File: config.mk
export PLATFORM = asap7
export DESIGN_NAME = max7219_frame_ctrl
export DESIGN_NICKNAME = d
export VERILOG_FILES = /design/src/rtl/max7219_frame_ctrl.sv
export SDC_FILE = /design/constraint.sdc
export NUM_CORES = 1
export LEC_CHECK = 0
export BUFFER_PORTS_ARGS = -buffer_cell BUFx2_ASAP7_75t_R
export CORE_AREA = 1.5 1.5 15.4 16.9
export CORNER = BC
export CTS_BUF_LIST = BUFx4_ASAP7_75t_R BUFx8_ASAP7_75t_R BUFx16f_ASAP7_75t_R
export CTS_CLUSTER_SIZE = 20
export DETAILED_ROUTE_END_ITERATION = 16
export DIE_AREA = 0 0 16.9 18.4
export GPL_TIMING_DRIVEN = 0
export PLACE_DENSITY = 0.64
export SLEW_MARGIN = 20
export SYNTH_ARGS = -nofsm -noshare
export SYNTH_HDL_FRONTEND = slang
export SYNTH_SLANG_ARGS = --single-unit
File: constraint.sdc
# times in ps, capacitances in fF
create_clock -name sys_clk -period 210 [get_ports sys_clk]
set_clock_uncertainty 15 [all_clocks]
set_input_delay 42 -clock sys_clk [delete_from_list [all_inputs] [get_ports sys_clk]]
set_output_delay 42 -clock sys_clk [all_outputs]
set_load 0.5 [all_outputs]
File: src/rtl/max7219_frame_ctrl.sv
// MAX7219 8x8 display controller: runs the init sequence, then refreshes rows
// continuously through a 16-bit SPI word writer using a str/busy handshake.
module max7219_frame_ctrl #(
   parameter int unsigned BUSY_TO    = 4096,
   parameter logic [2:0]  SCAN_LIMIT = 3'd7
) (
   input  logic       sys_clk,
   input  logic       _rst,
   input  logic       start,
   input  logic [3:0] intensity,
   input  logic       wr_en,
   input  logic [2:0] wr_row,
   input  logic [7:0] wr_data,
   input  logic       busy,
   output logic       str,
   output logic [7:0] IRreg,
   output logic [7:0] data,
   output logic       ready,
   output logic       frame_done,
   output logic       err
);
   typedef enum logic [1:0] {IDLE, INIT, REFRESH, INTENS} top_t;
   typedef enum logic [1:0] {ISSUE, WAIT_HI, WAIT_LO, GAP} cmd_t;

   localparam logic [12:0] TO_LAST = 13'(BUSY_TO - 1);

   top_t        top_q, top_d;
   cmd_t        cmd_q, cmd_d;
   logic [2:0]  init_idx_q, init_idx_d;
   logic [2:0]  row_q, row_d;
   logic [12:0] cnt_q, cnt_d;
   logic [3:0]  ilast_q, ilast_d;
   logic        str_q, str_d;
   logic [7:0]  irreg_q, irreg_d;
   logic [7:0]  data_q, data_d;
   logic        ready_q, ready_d;
   logic        fd_q, fd_d;
   logic        err_q, err_d;

   logic [7:0][7:0] fb_rows;
   logic [7:0]      cmd_addr;
   logic [7:0]      cmd_data;

   genvar gi;
   generate
      for (gi = 0; gi < 8; gi++) begin : g_fb
         logic [7:0] row_buf_q;
         always_ff @(posedge sys_clk or negedge _rst) begin
            if (!_rst) begin
               row_buf_q <= '0;
            end else if (wr_en && (wr_row == 3'(gi))) begin
               row_buf_q <= wr_data;
            end
         end
         assign fb_rows[gi] = row_buf_q;
      end
   endgenerate

   // Address/data of the command the current top state wants to send next
   always_comb begin
      cmd_addr = 8'h00;
      cmd_data = 8'h00;
      case (top_q)
         INIT: begin
            case (init_idx_q)
               3'd0:    begin cmd_addr = 8'h0F; cmd_data = 8'h00; end
               3'd1:    begin cmd_addr = 8'h09; cmd_data = 8'h00; end
               3'd2:    begin cmd_addr = 8'h0B; cmd_data = {5'd0, SCAN_LIMIT}; end
               3'd3:    begin cmd_addr = 8'h0A; cmd_data = {4'd0, intensity}; end
               default: begin cmd_addr = 8'h0C; cmd_data = 8'h01; end
            endcase
         end
         REFRESH: begin
            cmd_addr = {5'd0, row_q} + 8'd1;
            cmd_data = fb_rows[row_q];
         end
         INTENS: begin
            cmd_addr = 8'h0A;
            cmd_data = {4'd0, intensity};
         end
         default: begin
            cmd_addr = 8'h00;
            cmd_data = 8'h00;
         end
      endcase
   end

   always_ff @(posedge sys_clk or negedge _rst) begin
      if (!_rst) begin
         top_q      <= IDLE;
         cmd_q      <= GAP;
         init_idx_q <= '0;
         row_q      <= '0;
         cnt_q      <= '0;
         ilast_q    <= '0;
         str_q      <= 1'b0;
         irreg_q    <= '0;
         data_q     <= '0;
         ready_q    <= 1'b0;
         fd_q       <= 1'b0;
         err_q      <= 1'b0;
      end else begin
         top_q      <= top_d;
         cmd_q      <= cmd_d;
         init_idx_q <= init_idx_d;
         row_q      <= row_d;
         cnt_q      <= cnt_d;
         ilast_q    <= ilast_d;
         str_q      <= str_d;
         irreg_q    <= irreg_d;
         data_q     <= data_d;
         ready_q    <= ready_d;
         fd_q       <= fd_d;
         err_q      <= err_d;
      end
   end

   always_comb begin
      top_d      = top_q;
      cmd_d      = cmd_q;
      init_idx_d = init_idx_q;
      row_d      = row_q;
      cnt_d      = cnt_q;
      ilast_d    = ilast_q;
      str_d      = str_q;
      irreg_d    = irreg_q;
      data_d     = data_q;
      ready_d    = ready_q;
      fd_d       = 1'b0;
      err_d      = err_q;
      if (top_q == IDLE) begin
         str_d = 1'b0;
         if (start) begin
            top_d      = INIT;
            init_idx_d = '0;
            row_d      = '0;
            cmd_d      = GAP;
            cnt_d      = '0;
         end
      end else begin
         case (cmd_q)
            // GAP plus ISSUE keep str low for two cycles between words
            GAP: cmd_d = ISSUE;
            ISSUE: begin
               irreg_d = cmd_addr;
               data_d  = cmd_data;
               str_d   = 1'b1;
               cnt_d   = '0;
               cmd_d   = WAIT_HI;
               if (cmd_addr == 8'h0A) ilast_d = intensity;
            end
            WAIT_HI: begin
               if (busy) begin
                  cmd_d = WAIT_LO;
                  cnt_d = '0;
               end else if (cnt_q >= TO_LAST) begin
                  str_d = 1'b0;
                  err_d = 1'b1;
                  cmd_d = GAP;
                  cnt_d = '0;
               end else if (cnt_q != '1) begin
                  cnt_d = cnt_q + 13'd1;
               end
            end
            default: begin
               if (!busy) begin
                  str_d = 1'b0;
                  cmd_d = GAP;
                  if (top_q == REFRESH && row_q == 3'd7) fd_d = 1'b1;
                  if (!start) begin
                     top_d   = IDLE;
                     ready_d = 1'b0;
                  end else begin
                     case (top_q)
                        INIT: begin
                           if (init_idx_q == 3'd4) begin
                              top_d   = REFRESH;
                              ready_d = 1'b1;
                              row_d   = '0;
                           end else begin
                              init_idx_d = init_idx_q + 3'd1;
                           end
                        end
                        REFRESH: begin
                           if (row_q == 3'd7) begin
                              row_d = '0;
                              if (intensity != ilast_q) top_d = INTENS;
                           end else begin
                              row_d = row_q + 3'd1;
                           end
                        end
                        INTENS: begin
                           top_d = REFRESH;
                           row_d = '0;
                        end
                        default: top_d = IDLE;
                     endcase
                  end
               end
            end
         endcase
      end
   end

   assign str        = str_q;
   assign IRreg      = irreg_q;
   assign data       = data_q;
   assign ready      = ready_q;
   assign frame_done = fd_q;
   assign err        = err_q;
endmodule

==> impl_metrics.tcl, run 1 <==
set metrics [dict create \
    hold_viol 0 \
    gp_congestion 0.593 \
    htreeDepth 3 \
    startpoint_type "flop" \
    nets 790 \
    grt_overflow_total 0 \
    clk_pin_slew_ps 24 \
    r2r_cells 7 \
    routed_wl_mm 1.78 \
    final_cells 887 \
    ys_warn_count 1 \
    drt_iter0_drc 198 \
    worst_slack_ps -1.85 \
    synth.most_common_cell "DFFASRHQNx1" \
    port_buffers 35 \
    startpoint "top_q[0]" \
    tightest_slew_ps 85.0 \
    n_antenna_cell 0 \
    synthArstFlopShare_pct 100 \
    cts_buffers 9 \
    regToRegStartpoint "top_q[0]" \
    dieWidth_um 16.9 \
    synth_cell_types 34 \
    synth_cells 587 \
    fin_area_um2 99.0 \
    synthTopCellsByCount "DFFASRHQNx1 (106), INVx1 (69), AO21x1 (64)" \
    synth.avg_cell_area_um2 0.141 \
    cts_tree "done" \
    numClockSinks 106 \
    path_buf_inv 2 \
    swShare_pct 38.0 \
    first_global_vias 5513 \
    yosys_register_bits 106 \
    via_count 5917 \
    cp_num_cells 7 \
    area_delta_synth_final_pct 19.7 \
    cts_root_buffer "BUFx4" \
    grt_use_m3_pct 14.8 \
    clock_latency_ps 52 \
    die_area_um2 311 \
    p_comb_share_pct 50.4 \
    post_drt_wl_per_cell_um 2.01 \
    drive_gt1_share_pct 29.8 \
    power_density_nw_per_um2 30000 \
    grt_max_degree 49 \
    power_frac_seq_pct 34.7 \
    vias_per_cell 6.67 \
    fmax_mhz 4720 \
    cp-end-kind "flop" \
    critPathTopFamily "simple AND/OR/NAND/NOR gates" \
    cp.arrival_ps 235 \
    cpMaxStageDelayCell "DFFASRHQNx1" \
    critPathRequiredTime_ps 233 \
    fin_crit_sh_pct 101 \
    first_pass_iters 5 \
    clockBufferDepth 2 \
    clkPwrFrac_pct 14.9 \
    synth_top_area_share_pct 48.6 \
    r2r_end "cnt_q[10]" \
    ios 40 \
    slew_headroom_pct 73.4 \
    min_period_ps 212 \
    critPathKind "reg -> reg" \
    vdd_drop_max_mv 7.53 \
    leakage_nw 48.2 \
    synthFlopType "DFFASRHQNx1" \
    dp_hpwl_mm 1.28 \
    syn_area_um2 82.7 \
    path_max_fanout 5 \
    grtUsageTotal_pct 6.95 \
    ys_top_cells_by_area "DFFASRHQNx1 (49%), AO21x1 (6.8%), NAND2x1 (6.0%)" \
    setup_viol 3 \
    min_path_type "in -> async" \
    drc_errors 0 \
    use_m4_pct 1.73 \
    tns_ps -3.05 \
    run_status "complete, but fails checks" \
    ys_seq_area_share_pct 48.6 \
    reg2reg_slack_ps -2 \
    p_switching_mw 1.13 \
    busiest_layer "M2" \
    grt_use_m2_pct 15.9 \
    rsz0062_at_grt "true" \
    cap_violations 0 \
    grt_pass1_wl_mm 2.80 \
    p_int_mw 1.84 \
    die_h_um 18.4 \
    cp_cell_sequence "BUFx3, AND3x4, AOI21x1, BUFx6f, OR5x1, NAND2x1, OA211x2" \
    synth_area_leader_cell "DFFASRHQNx1" \
    slew_viol_final 0 \
    initial_utilization_pct 39.4 \
    violations "setup timing" \
    postRouteAntennaNets 0 \
    fin_util_pct 47.2 \
    crit_end "cnt_q[10]" \
    core_um2 210 \
    num_rows 56 \
    max_stage_delay_ps 47 \
    placed_area_um2 93.9 \
    dp.cells 844 \
]
worst reg2reg max path, stage by stage, from the launching register on:
cell and delay, ps:
DFFASRHQNx1 47, BUFx3 20, AND3x4 22, AOI21x1 11
BUFx6f 17, OR5x1 37, NAND2x1 9, OA211x2 20
cells in the final DEF (no fill, tap or decap), types with 2 or more instances in the layout:
| master | instances |
|---|---|
| AND2x2 | 15 |
| AND3x1 | 14 |
| AND4x1 | 4 |
| AO21x1 | 63 |
| AO21x2 | 3 |
| AO221x1 | 5 |
| AO32x1 | 8 |
| AOI21x1 | 3 |
| BUFx16f | 2 |
| BUFx2 | 76 |
| BUFx3 | 19 |
| BUFx4 | 9 |
| BUFx4f | 4 |
| BUFx6f | 5 |
| BUFx8 | 2 |
| DFFASRHQNx1 | 106 |
| INVx1 | 67 |
| INVx2 | 3 |
| INVx4 | 2 |
| NAND2x1 | 56 |
| NOR2x1 | 53 |
| OA211x2 | 35 |
| OA21x2 | 31 |
| OA22x2 | 2 |
| OAI21x1 | 14 |
| OR2x2 | 6 |
| OR3x1 | 24 |
| OR4x1 | 11 |
| OR5x1 | 3 |
| TIEHIx1 | 106 |
| TIELOx1 | 4 |
| XNOR2x2 | 5 |
| XOR2x2 | 2 |
stage by stage:
stage                     hold slack (ps)  power (mW)  setup slack (ps)
after floorplan                      1.21        2.21             -2.92
after global placement               23.5        2.42             -37.8
after detailed placement             23.9        2.44             -11.4
after CTS                            4.13        2.95             0.136
after global routing                 2.79        3.08             -4.28
final                                4.14        2.97             -1.85
timing repair:
action | 4_1_cts | 5_1_grt
endpoints found under the setup margin | 13 | 13
hold endpoints to repair | 92 | 0
gates cloned | 0 | 1
gates resized for setup | 11 | 3
hold buffers | 13 | 0
pin swaps | 4 | 7
setup buffers | 12 | 2
state kept, by name, summed over array words and instances (netlist names):
signal and count:
g_fb.row_buf_q 64, cnt_q 12, data 8, IRreg 4, ilast_q 4, init_idx_q 3, row_q 3, cmd_q 2
top_q 2, err 1, frame_done 1, ready 1, str 1
cells by family after synthesis:
kind of cell / Yosys count / synth area share [%]
and+or+nand+nor: 191 / 20.7
AOI/OAI and AO/OA: 168 / 21.2
buffers and inverters: 112 / 7.85
DFF: 106 / 48.6
xor gates and xnor gates: 7 / 1.36
other: 2 / 0.106
adders and majority gates: 1 / 0.159
power by group through the flow:
stage,Sequential (mW),Combinational [mW],Clock (mW)
2_1_floorplan,1.05,1.16,0
3_3_place_gp,1.07,1.35,0
3_5_place_dp,1.07,1.37,0
4_1_cts,1.03,1.47,0.448
5_1_grt,1.04,1.57,0.469
6_report,1.03,1.50,0.443
cell type report:
class | count | area (um2)
buffer | 41 | 3.53
tie | 110 | 4.81
sequential | 106 | 40.2
clock buffer | 11 | 1.27
clock inverter | 5 | 0.948
tap | 112 | 3.27
fill | 1071 | 111
timing repair buffer | 65 | 5.51
multi-input combinational | 367 | 36.3
inverter | 70 | 3.11
how the worst min path moves through the flow:
stage	slack, ps	to	from
floorplan	1	cmd_q[0]	_rst
global placement	23	IRreg[3]	IRreg[3]
detailed placement	24	IRreg[3]	IRreg[3]
CTS	4	data[3]	intensity[3]
global route	3	data[3]	intensity[3]
finish	4	init_idx_q[0]	_rst
metal layers:
| metal | wire length, um | vias to the layer above | part of all wire [%] |
|---|---|---|---|
| M7 | 0 | - | 0 |
| M6 | 0 | 0 | 0 |
| M5 | 26 | 0 | 1.5 |
| M4 | 164 | 27 | 9.2 |
| M3 | 925 | 354 | 52 |
| M2 | 664 | 3315 | 37 |
| M1 | - | 2221 | - |
No activity file was read; power rests on OpenSTA's default activity.
==> run 2: changes to the inputs <==
==> constraint.sdc (replaced) <==
# times in ps, capacitances in fF
create_clock -name sys_clk -period 210 [get_ports sys_clk]
set_clock_uncertainty 15 [all_clocks]
set_input_delay 31.5 -clock sys_clk [delete_from_list [all_inputs] [get_ports sys_clk]]
set_output_delay 31.5 -clock sys_clk [all_outputs]
set_load 0.5 [all_outputs]
==> run 2 against run 1 <==
Against the previous run: combinational power is essentially flat; register-to-register slack is essentially flat; cell count grew 1.8%; the flow still finishes with violations (setup timing).
==> impl_metrics.tcl, run 2 (synthesized netlist as in run 1, its figures left out) <==
set metrics [dict create \
    run_status "complete, but fails checks" \
    violations "setup timing" \
    clockBufferDepth 2 \
    dp.cells 844 \
    min_path_type "in -> async" \
    power_density_nw_per_um2 29800 \
    numClockSinks 106 \
    drive_gt1_share_pct 31.2 \
    fmax_mhz 4750 \
    slew_headroom_pct 72.9 \
    cts_root_buffer "BUFx4" \
    ios 40 \
    first_pass_iters 5 \
    fin_util_pct 47.7 \
    hold_viol 0 \
    vdd_drop_max_mv 7.53 \
    n_antenna_cell 0 \
    fin_crit_sh_pct 100 \
    post_drt_wl_per_cell_um 1.99 \
    clock_latency_ps 52 \
    dieWidth_um 16.9 \
    tightest_slew_ps 86.7 \
    core_um2 210 \
    worst_slack_ps -0.737 \
    critPathRequiredTime_ps 233 \
    vias_per_cell 6.66 \
    critPathTopFamily "simple AND/OR/NAND/NOR gates" \
    busiest_layer "M2" \
    min_period_ps 211 \
    port_buffers 35 \
    top_register "g_fb.row_buf_q" \
    grt_overflow_total 0 \
    num_rows 56 \
    final_cell_mix "DFFASRHQNx1 (106), TIEHIx1 (106), BUFx2 (92), INVx1 (67), AO21x1 (63)" \
    die_area_um2 311 \
    drc_errors 0 \
    grt_pass1_wl_mm 2.82 \
    placed_area_um2 93.9 \
    cts_tree "done" \
    final_cells 903 \
    cp_cell_sequence "BUFx3, AND3x4, AOI21x1, BUFx6f, OR5x1, NAND2x1, OA211x2" \
    routed_wl_mm 1.80 \
    initial_utilization_pct 39.4 \
    cpMaxStageDelayCell "DFFASRHQNx1" \
    area_delta_synth_final_pct 21.1 \
    grt_max_degree 49 \
    grtUsageTotal_pct 7.00 \
    first_global_vias 5590 \
    largest_register_ffs 64 \
    dp_hpwl_mm 1.28 \
    grt_use_m2_pct 16.0 \
    use_m4_pct 1.68 \
    slew_viol_final 0 \
    cts_buffers 9 \
    cp.arrival_ps 234 \
    postRouteAntennaNets 0 \
    cp-end-kind "flop" \
    startpoint_type "flop" \
    leakage_nw 48.9 \
    htreeDepth 3 \
    setup_viol 2 \
    fin_area_um2 100 \
    die_h_um 18.4 \
    path_max_fanout 5 \
    nets 806 \
    cap_violations 0 \
    grt_use_m3_pct 15.0 \
    path_buf_inv 2 \
    reg2reg_slack_ps -0.7 \
    via_count 6010 \
    clk_pin_slew_ps 23 \
    max_stage_delay_ps 46 \
    drt_iter0_drc 165 \
    gp_congestion 0.593 \
    critPathKind "reg -> reg" \
    rsz0062_at_grt "true" \
]
[run 2: cell count changes in the layout (fill, tap and decap cells not counted), sizes merged]
cell / change
BUF: +16
[run 2: tightest hold or removal path, cell delays in order]
cell and delay [ps]:
BUFx2 10, BUFx2 11, BUFx2 12, BUFx3 13, BUFx16f 16
[run 2: cell type report]
cell class              count  area [um2]
fillers                  1071         110
tie cells                 110        4.81
clock inverters             5       0.948
multi-input cells         367        36.3
repair buffers             81        6.68
inverters                  70        3.11
well taps                 112        3.27
plain buffers              41        3.53
clock buffers              11        1.27
flip-flops and latches    106        40.2
[run 2: timing repair]
action,in CTS,in global routing
gates resized for setup,11,3
endpoints found under the setup margin,13,13
cloned,0,1
pin swaps,4,7
endpoints found under the hold margin,102,5
setup buffers,12,2
hold buffers,28,1
[run 2: final timing paths]
kind | start | end | cells past startpoint
min | _rst | init_idx_q[0] | 5
max | top_q[0] | cnt_q[10] | 7
max reg2reg | top_q[0] | cnt_q[10] | 7
max in group asynchronous | _rst | g_fb[6].row_buf_q[0] | 6
min in group sys_clk | intensity[3] | data[3] | 4
min reg2reg | IRreg[3] | IRreg[3] | 1
[run 2: report_power, final]
group | switching, mW | internal [mW]
logic | 0.730 | 0.777
registers | 0.127 | 0.903
clock network | 0.278 | 0.167
total | 1.13 | 1.85
[run 2: routing by layer]
metal	vias to the layer above	routed length, um
M1	2253	-
M2	3385	673
M3	346	941
M4	26	159
M5	0	24
M6	0	0
M7	-	0
[run 2: metrics by stage]
| stage | power (mW) | hold WS (ps) | setup TNS (ps) | setup WS [ps] |
|---|---|---|---|---|
| 2_1_floorplan | 2.21 | -9.29 | -2.92 | -2.92 |
| 3_3_place_gp | 2.42 | 23.5 | -83.2 | -27.3 |
| 3_5_place_dp | 2.44 | 23.4 | -27.4 | -11.4 |
| 4_1_cts | 2.96 | 0.0238 | 0 | 0.136 |
| 5_1_grt | 3.08 | 4.29 | -15.4 | -4.26 |
| 6_report | 2.98 | 5.33 | -1.05 | -0.737 |
==> run 3: changes to the inputs <==
--- a/config.mk
+++ b/config.mk
@@ -6,14 +6,14 @@
 export NUM_CORES = 1
 export LEC_CHECK = 0
 export BUFFER_PORTS_ARGS = -buffer_cell BUFx2_ASAP7_75t_R
-export CORE_AREA = 1.5 1.5 15.4 16.9
+export CORE_AREA = 1.5 1.5 13.3 14.7
 export CORNER = BC
 export CTS_BUF_LIST = BUFx4_ASAP7_75t_R BUFx8_ASAP7_75t_R BUFx16f_ASAP7_75t_R
 export CTS_CLUSTER_SIZE = 20
 export DETAILED_ROUTE_END_ITERATION = 16
-export DIE_AREA = 0 0 16.9 18.4
+export DIE_AREA = 0 0 14.8 16.2
 export GPL_TIMING_DRIVEN = 0
-export PLACE_DENSITY = 0.64
+export PLACE_DENSITY = 0.81
 export SLEW_MARGIN = 20
 export SYNTH_ARGS = -nofsm -noshare
 export SYNTH_HDL_FRONTEND = slang
==> run 3 against run 2 <==
Against the previous run: the run still ends with setup timing unresolved; flip-flop and latch count stayed put; total power down 0.79%; critical path type unchanged; sequential share of layout area rose by 0.43 points; cell count down 1.6%; via count rose by 2.0%; clock power down 6.1%; first-iteration DRC count shrank 9.1%; sequential power hardly changed; die area shrank 23%.
==> impl_metrics.tcl, run 3 (synthesized netlist as in run 1, its figures left out) <==
set metrics [dict create \
    htreeDepth 3 \
    clockBufferDepth 2 \
    worst_slack_ps -1.16 \
    cts_tree "done" \
    tns_ps -1.16 \
    vias_per_cell 6.90 \
    cpMaxStageDelayCell "DFFASRHQNx1" \
    grt_pass1_wl_mm 2.73 \
    power_density_nw_per_um2 29900 \
    top_register "g_fb.row_buf_q" \
    initial_utilization_pct 54.2 \
    clk_pin_slew_ps 23 \
    grt_overflow_total 0 \
    nets 808 \
    tightest_slew_ps 116 \
    cp-end-kind "flop" \
    run_status "complete, but fails checks" \
    fin_crit_sh_pct 101 \
    place_worst_setup_slack_ps -11.0 \
    die_h_um 16.2 \
    n_antenna_cell 0 \
    drt_iter0_drc 150 \
    routed_wl_mm 1.71 \
    gp_congestion 0.567 \
    grtUsageTotal_pct 8.77 \
    slew_viol_final 0 \
    final_cell_mix "DFFASRHQNx1 (106), TIEHIx1 (106), BUFx2 (93), INVx1 (66), AO21x1 (64)" \
    ios 40 \
    min_path_type "in -> reg" \
    vdd_drop_max_mv 7.34 \
    drive_gt1_share_pct 31.3 \
    postRouteAntennaNets 0 \
    fillers 799 \
    startpoint_type "flop" \
    via_count 6133 \
    dp_hpwl_mm 1.21 \
    dp.cells 828 \
    path_buf_inv 1 \
    setup_viol 1 \
    violations "setup timing" \
    rsz0062_at_grt "true" \
    path_max_fanout 5 \
    final_cells 889 \
    cts_root_buffer "BUFx4" \
    placed_area_um2 93.4 \
    cts_buffers 9 \
    grt_max_degree 49 \
    first_global_vias 5492 \
    post_drt_wl_per_cell_um 1.92 \
    numClockSinks 106 \
    leakage_nw 48.5 \
    port_buffers 35 \
    min_period_ps 211 \
    slew_headroom_pct 63.8 \
    die_area_um2 240 \
    first_pass_iters 4 \
    largest_register_ffs 64 \
    total_power_mw 2.96 \
    area_delta_synth_final_pct 19.9 \
    crit_top_cell "NAND2x1" \
    critPathKind "reg -> reg" \
    fmax_mhz 4740 \
    hold_viol 0 \
    clock_latency_ps 51 \
    num_rows 48 \
    cp_cell_sequence "NAND2x1, AOI21x1, BUFx6f, OR5x1, NAND2x1, OA211x2" \
    fin_area_um2 99.1 \
    core_um2 153 \
    cp.arrival_ps 233 \
    critPathTopFamily "simple AND/OR/NAND/NOR gates" \
    critPathRequiredTime_ps 232 \
    max_stage_delay_ps 57 \
    drc_errors 0 \
    dieWidth_um 14.8 \
    cap_violations 0 \
]
-- run 3: cell count changes in the layout (fill, tap and decap cells not counted), sizes merged --
cell     delta
BUF         +3
CKINVDC     -2
INV         +1
-- run 3: report_power, final --
group	switching (mW)	internal, mW
Clock	0.252	0.167
Combinational	0.719	0.780
Sequential	0.138	0.903
-- run 3: layout make-up --
type                            instances  area [um2]  area share [%]
Clock buffer                           12        1.37            1.38
Sequential cell                       106        40.2            40.6
Multi-Input combinational cell        367        36.2            36.6
Tap cell                               96        2.80            2.83
Tie cell                              110        4.81            4.86
Timing Repair Buffer                   83        6.81            6.87
Inverter                               70        3.12            3.15
Clock inverter                          4       0.292           0.294
Buffer                                 41        3.47            3.50
-- run 3: worst paths after layout --
kind,startpoint,slack [ps],cells after the start,endpoint
min in group asynchronous,_rst,11,5,cnt_q[4]
hold reg to reg,IRreg[3],25,1,IRreg[3]
setup reg to reg,top_q[1],-1,6,cnt_q[10]
max in group asynchronous,_rst,100,5,cmd_q[0]
setup / recovery,top_q[1],-1,6,cnt_q[10]
hold / removal,wr_data[0],7,4,g_fb[2].row_buf_q[0]
-- run 3: per-stage QoR --
stage	hold WS (ps)	util [%]
floorplan	-9.29	-
global placement	23.3	60.8
detailed placement	24.7	61.2
CTS	4.47	64.5
global route	4.26	64.9
finish	7.02	64.9
-- run 3: worst min-delay path: stages --
cell    delay [ps]
BUFx2           11
BUFx2           12
BUFx2           14
OA21x2          17
-- run 3: what timing repair did --
| item | CTS | global route |
|---|---|---|
| setup buffers | 11 | 4 |
| resized for setup | 7 | 4 |
| gates cloned | 1 | 0 |
| hold buffers | 30 | 0 |
| endpoints found under the hold margin | 103 | 0 |
| pin swaps | 5 | 4 |
| setup endpoints to repair | 10 | 19 |
-- run 3: layer usage --
layer	wire length [um]	up-vias	global-route usage [%]	part of all wire, %
M6	0	0	0	0
M7	0	-	0	0
M4	157	36	1.24	9.2
M1	-	2257	-	-
M3	921	408	18.9	54
M2	593	3432	19.8	35
M5	38	0	2.61	2.2
